**src/rtl/seg_display_driver.sv**
```systemverilog
// rtl/seg_display_driver.sv - four-digit multiplexed 7-segment driver with frame-synchronous loads
module seg_display_driver #(
  parameter int SCAN_DIV  = 100_000,
  parameter int BLANK_CYC = 2_000,
  parameter int BLINK_DIV = 50_000_000
) (
  input  logic        clk,
  input  logic        reset,
  input  logic [19:0] seg_data,
  input  logic        data_valid,
  input  logic [3:0]  dp_in,
  input  logic [3:0]  blink_en,
  output logic [3:0]  an,
  output logic [6:0]  seg,
  output logic        dp,
  output logic        update_pending
);
  localparam int SW = $clog2(SCAN_DIV);
  localparam int BW = $clog2(BLINK_DIV);

  typedef enum logic {S_BLANK, S_DRIVE} slot_state_t;

  slot_state_t   state;
  logic [SW-1:0] slot_cnt;
  logic [1:0]    digit;
  logic [BW-1:0] blink_cnt;
  logic          blink_off;
  logic [19:0]   act_word, pend_word;
  logic [3:0]    act_dp, act_blink, pend_dp, pend_blink;
  logic [4:0]    cur_code;
  logic          last_slot, commit, suppress;

  function automatic logic [6:0] glyph(input logic [4:0] code);
    case (code)
      5'h00: glyph = 7'h3F;  5'h01: glyph = 7'h06;  5'h02: glyph = 7'h5B;  5'h03: glyph = 7'h4F;
      5'h04: glyph = 7'h66;  5'h05: glyph = 7'h6D;  5'h06: glyph = 7'h7D;  5'h07: glyph = 7'h07;
      5'h08: glyph = 7'h7F;  5'h09: glyph = 7'h6F;  5'h0A: glyph = 7'h77;  5'h0B: glyph = 7'h7C;
      5'h0C: glyph = 7'h39;  5'h0D: glyph = 7'h5E;  5'h0E: glyph = 7'h79;  5'h0F: glyph = 7'h71;
      5'h10: glyph = 7'h76;  5'h11: glyph = 7'h1E;  5'h12: glyph = 7'h38;  5'h13: glyph = 7'h54;
      5'h14: glyph = 7'h5C;  5'h15: glyph = 7'h73;  5'h16: glyph = 7'h50;  5'h17: glyph = 7'h78;
      5'h18: glyph = 7'h3E;  5'h19: glyph = 7'h6E;  5'h1A: glyph = 7'h40;  5'h1B: glyph = 7'h08;
      5'h1C: glyph = 7'h3D;  5'h1D: glyph = 7'h1C;  5'h1E: glyph = 7'h63;  default: glyph = 7'h00;
    endcase
  endfunction

  always_comb begin
    cur_code = 5'h1F;
    case (digit)
      2'd3: cur_code = act_word[19:15];
      2'd2: cur_code = act_word[14:10];
      2'd1: cur_code = act_word[9:5];
      default: cur_code = act_word[4:0];
    endcase
  end

  assign last_slot = (slot_cnt == SW'(SCAN_DIV - 1));
  // The 0 -> 3 digit wrap is the frame boundary where buffered data becomes visible.
  assign commit    = last_slot && (digit == 2'd0);
  assign suppress  = blink_off && act_blink[digit];

  always_ff @(posedge clk or negedge reset) begin
    if (!reset) begin
      an             <= 4'hF;
      seg            <= 7'h7F;
      dp             <= 1'b1;
      update_pending <= 1'b0;
      state          <= S_BLANK;
      slot_cnt       <= '0;
      digit          <= 2'd3;
      blink_cnt      <= '0;
      blink_off      <= 1'b0;
      act_word       <= '1;
      act_dp         <= '0;
      act_blink      <= '0;
      pend_word      <= '1;
      pend_dp        <= '0;
      pend_blink     <= '0;
    end else begin
      if (state == S_DRIVE) begin
        an  <= ~(4'b0001 << digit);
        seg <= suppress ? 7'h7F : ~glyph(cur_code);
        dp  <= ~(act_dp[digit] & ~suppress);
      end else begin
        an  <= 4'hF;
        seg <= 7'h7F;
        dp  <= 1'b1;
      end

      if (last_slot) begin
        slot_cnt <= '0;
        state    <= S_BLANK;
        digit    <= digit - 2'd1;
      end else begin
        slot_cnt <= slot_cnt + SW'(1);
        if (slot_cnt == SW'(BLANK_CYC - 1))
          state <= S_DRIVE;
      end

      if (blink_cnt == BW'(BLINK_DIV - 1)) begin
        blink_cnt <= '0;
        blink_off <= ~blink_off;
      end else begin
        blink_cnt <= blink_cnt + BW'(1);
      end

      // A load landing on the commit edge goes straight to the active set.
      if (commit) begin
        update_pending <= 1'b0;
        if (data_valid) begin
          act_word  <= seg_data;
          act_dp    <= dp_in;
          act_blink <= blink_en;
        end else if (update_pending) begin
          act_word  <= pend_word;
          act_dp    <= pend_dp;
          act_blink <= pend_blink;
        end
      end else if (data_valid) begin
        pend_word      <= seg_data;
        pend_dp        <= dp_in;
        pend_blink     <= blink_en;
        update_pending <= 1'b1;
      end
    end
  end
endmodule

```
**config.mk**
```make
export PLATFORM = asap7
export DESIGN_NAME = seg_display_driver
export DESIGN_NICKNAME = d
export VERILOG_FILES = /design/src/rtl/seg_display_driver.sv
export SDC_FILE = /design/constraint.sdc
export NUM_CORES = 1
export LEC_CHECK = 0
export BUFFER_PORTS_ARGS = -buffer_cell BUFx4_ASAP7_75t_R
export CORE_ASPECT_RATIO = 1.5
export CORE_MARGIN = 3
export CORE_UTILIZATION = 42
export CORNER = TC
export CTS_CLUSTER_SIZE = 40
export DETAILED_ROUTE_END_ITERATION = 6
export GPL_ROUTABILITY_DRIVEN = 0
export HOLD_SLACK_MARGIN = 8.0
export SKIP_CTS_REPAIR_TIMING = 1
export SYNTH_ARGS = -nofsm -noshare
export SYNTH_HDL_FRONTEND = slang
export SYNTH_SLANG_ARGS = --single-unit
```
**constraint.sdc**
```tcl
# times in ps, capacitances in fF
create_clock -name clk -period 420 [get_ports clk]
set_input_delay 84 -clock clk [delete_from_list [all_inputs] [get_ports clk]]
set_output_delay 84 -clock clk [all_outputs]
set_load 2 [all_outputs]
```
-- Word-level counts from Yosys, hierarchy flattened
Memories as Yosys holds them, arrays and structs flattened.
Cells that the tools add are included.
Widths: inputs -> output; s select.
- add/sub/neg operators: 3
- order comparisons: 1
- equal/unequal tests: 6
- shifts and indexed selects: 1
- mux-type cells: 22
- bitwise logic cells: 7
- reductions and logical operators: 8
- operators by type and width (operator ; count):
    $mux 20 ; 2
    $add 26x1->26 const B ; 1
    $eq 26x26->1 const B ; 1
    $mux 26 ; 1
    $mux 7 ; 3
    $mux 4 ; 5
    $add 17x1->17 const B ; 1
    $eq 17x11->1 const B ; 1
    $eq 17x17->1 const B ; 1
    $mux 17 ; 1
    $pmux 5 s3 ; 1
    $mux 1 ; 7
    $not 7->7 ; 1
    $reduce_bool 2->1 ; 3
    $bmux 1 s2 ; 2
    $eq 2x2->1 const B ; 2
    $not 1->1 ; 4
    $not 4->4 ; 1
    $reduce_and 2->1 ; 2
    $shl 1x2->4 const A ; 1
    $lt 2x3->1 const B ; 1
    $eq 2x1->1 const B ; 1
    $logic_and 1x1->1 ; 2
    $logic_not 2->1 ; 1
    other kinds (2) ; 2
- bits in registers: 116
- ROM bits: 224
- bits of input ports: 31
- output and inout bits: 13
- logic and storage cells: 64
- memories: 1
- memories (name ; words ; width ; read ports ; clocked after memory_dff ; wr ports ; line ; RTL):
    (name not given) ; 32 ; 7 ; 1 ; 0 ; 0 ; 34 ; case (code)

-- Longest topological paths before layout
- depth in word-level cells: 7
- depth in mapped cells: 9
- depth with buffers taken out: 6

-- Worst setup path before layout
Ideal clock, no wire load.
- path type: register to register
- from: reg blink_cnt[0]
- to: reg blink_cnt[22]
- arrival time: 350.3 ps
- required time: 399.4 ps
- slack: 49.1 ps
- stages on the path, launching flop included: 8
- period minus slack after synthesis: 370.9 ps
- cell sequence: DFFASRHQNx1 -> OR5x1 -> OR5x1 -> OR4x1 -> BUFx6f -> OR3x1 -> OAI21x1 -> AND3x2
- word-level cells in the longest chain between the ends: 2
- ends and longest elaborated chain (element ; line ; RTL):
    start: declaration ; 26 ; logic [BW-1:0] blink_cnt;
    start signal: assignment ; 103 ; blink_cnt <= blink_cnt + BW'(1);
    $add 26x1->26 / $eq 26x26->1 (equally long branches) ; 103, 99 ;
    $mux 26 * ; 99 ; if (blink_cnt == BW'(BLINK_DIV - 1)) begin
Every way passes the cells marked *; elsewhere a longest branch is shown, timed or not.
A chain may end at the register's enable or synchronous reset.

-- Worst setup path in the final report
Ends and elaborated chain as after synthesis.

==> metrics <==
syn avg cell area 0.153 um^2; Mapped Cells 582; # DRC 0; Setup-failing EPs final 0; drt wl/cell 1.80 um; clk buf depth 2; Pwr Density 6750 nW/um^2; flops & latches, synth 116; Final Hold Viols 0; M4 wire len 140 um; Max Cap Viol 0; DRT M2 WL 590 um; Syn. warnings 1; first-pass GRT wire length 2630 um; minimum clock period 373 ps; Row Count 65; number of H-tree levels 4; antenna fix cells 0; top cells by area, synth DFFASRHQNx1, AO21x1, NOR2x1, NAND2x1, OA21x2; sequential area share after synthesis 49.5%; total negative slack 0 ps; die width 17.9 um; total wire length 1580 um; CTS sink count 116; Syn-to-layout area delta 19.7%; drt first pass iters 3; slew of the pin with the lowest slew margin 202 ps; Post-synth ARST share 100%; number of global-route vias before repair 5376; Max Clock Freq 2680 MHz; dpl hpwl 1180 um; peak supply drop 2.50 mV; TritonCTS clock tree done; DRT antenna net count 0; crit end category flop; CP Data Arrival Time 435 ps; vias post-DR 5528; startpoint class of the critical path flop; slew margin rel. 36.8%; max-slew violations 0; WS Path Type flop to flop; Clock Latency Late Sink 83 ps; Placeable Area 208 um^2; ys flop type DFFASRHQNx1; leakage 76.5 nW; synthesized area 88.9 um^2; M3 WL post-DR 808 um; post-layout util 51.3%; most common cell in the netlist DFFASRHQNx1; largest net degree at the start of global routing 55; clock root cell BUFx4; global route overflow 0; Final Skew 4.88 ps; outcome complete, no violations; Ports 44; drt via density 6.27; Post-synth top cells DFFASRHQNx1, AO21x1, NOR2x1, NAND2x1, INVx1; Initial Util 42.8%; Worst-path clk slew 13 ps; Fin Hold WS 16.8 ps; Die H 23.8 um; Fillers 1082; Worst Path Required 482 ps; DRT iter0 DRCs 111; final period utilization 88.8%; RSZ-0062 raised after global routing no; Yosys top cell by area DFFASRHQNx1; total CTS buffers 17; IO Port Bufs 43; hold crit path type primary input to asynchronous set/reset pin; nets@finish 772; Max FO, Critical Path 6; Synth top area share 49.5%; share of cells above drive strength 1 28.0%; full die area 426 um^2; Yosys cell types 31; Tot GR Track Use 4.68%
cell usage in the layout (no fill, tap or decap), types with 8 or more instances in the layout:
cell type and instances:
DFFASRHQNx1 116, TIEHIx1 116, AO21x1 64, NOR2x1 60
NAND2x1 44, BUFx4 44, INVx1 40, OA21x2 36
AND2x2 28, OR3x1 23, BUFx10 20, XOR2x2 18
AND3x1 18, OA211x2 17, OAI21x1 15, OR2x2 12
AOI211x1 10, OR5x1 8, XNOR2x2 8, AOI21x1 8
routing by layer:
metal  share of wire (%)  track usage [%]  up-vias
M1                     -                -     2177
M2                    37             9.47     3109
M3                    51             9.53      204
M4                   8.8             2.26       38
M5                   2.7             1.57        0
M6                     0                0        0
M7                     0                0        -
final timing paths:
path | start | end | slack [ps] | cells past startpoint
worst max-delay path | blink_cnt[0]$_DFF_PN0_ | blink_cnt[22]$_DFF_PN0_ | 47 | 6
worst min-delay path | reset | blink_cnt[21]$_DFF_PN0_ | 17 | 1
worst max register to register | blink_cnt[0]$_DFF_PN0_ | blink_cnt[22]$_DFF_PN0_ | 47 | 6
min in group clk | dp_in[0] | pend_dp[0]$_DFFE_PN0P_ | 30 | 2
max in group asynchronous | reset | dp$_DFF_PN1_ | 246 | 2
worst min register to register | slot_cnt[0]$_DFF_PN0_ | slot_cnt[0]$_DFF_PN0_ | 64 | 0
metrics by stage:
step                instance area (um^2)  setup slack (ps)  total power, mW  cells
CTS                                  106              45.4            0.724    881
global placement                     101              55.3            0.347    852
floorplan                           93.9              49.1            0.326    697
detailed placement                   101              48.1            0.348    852
finish                               106              47.2            0.719    881
global route                         106              35.1            0.741    881
power by group:
| part | total [mW] | internal, mW | switching, mW |
|---|---|---|---|
| Combinational | 0.0822 | 0.0389 | 0.0432 |
| Sequential | 0.261 | 0.251 | 0.0104 |
| Clock | 0.375 | 0.248 | 0.127 |
| Total | 0.719 | 0.538 | 0.181 |
cell type report:
type                            instances  area [um^2]  share of cell area [%]
Clock buffer                           28         5.18                    4.86
Clock inverter                          1       0.0875                  0.0822
Inverter                               40         1.75                    1.64
Multi-Input combinational cell        396         40.9                    38.5
Sequential cell                       116         44.0                    41.3
Tap cell                              130         3.79                    3.56
Tie cell                              116         5.07                    4.77
Timing Repair Buffer                   54         5.64                    5.30
cells by family after synthesis:
group                    share of synthesized area [%]
AO/OA/AOI/OAI                                     19.7
buffers and inverters                             4.46
XOR/XNOR                                          4.69
AND/OR/NAND/NOR                                   21.5
flip-flops                                        49.5
adder cells (fa/ha/maj)                          0.148
other                                           0.0492
registers in the layout (all words and copies together), names as in the netlist:
register and cells:
slot_cnt 17, update_pending 1, dp 1, pend_dp 4, pend_word 20, digit 2
state 1, blink_off 1, pend_blink 4, an 4, seg 7, act_word 20
act_blink 4, blink_cnt 26, act_dp 4
critical path, cell delays in order, from the launching register on:
cell	delay (ps)
DFFASRHQNx1	76
OR5x1	64
OR5x1	68
OR4x1	52
OR3x1	45
OAI21x1	17
AND3x2	30
Power figures use the tool's default switching activity.
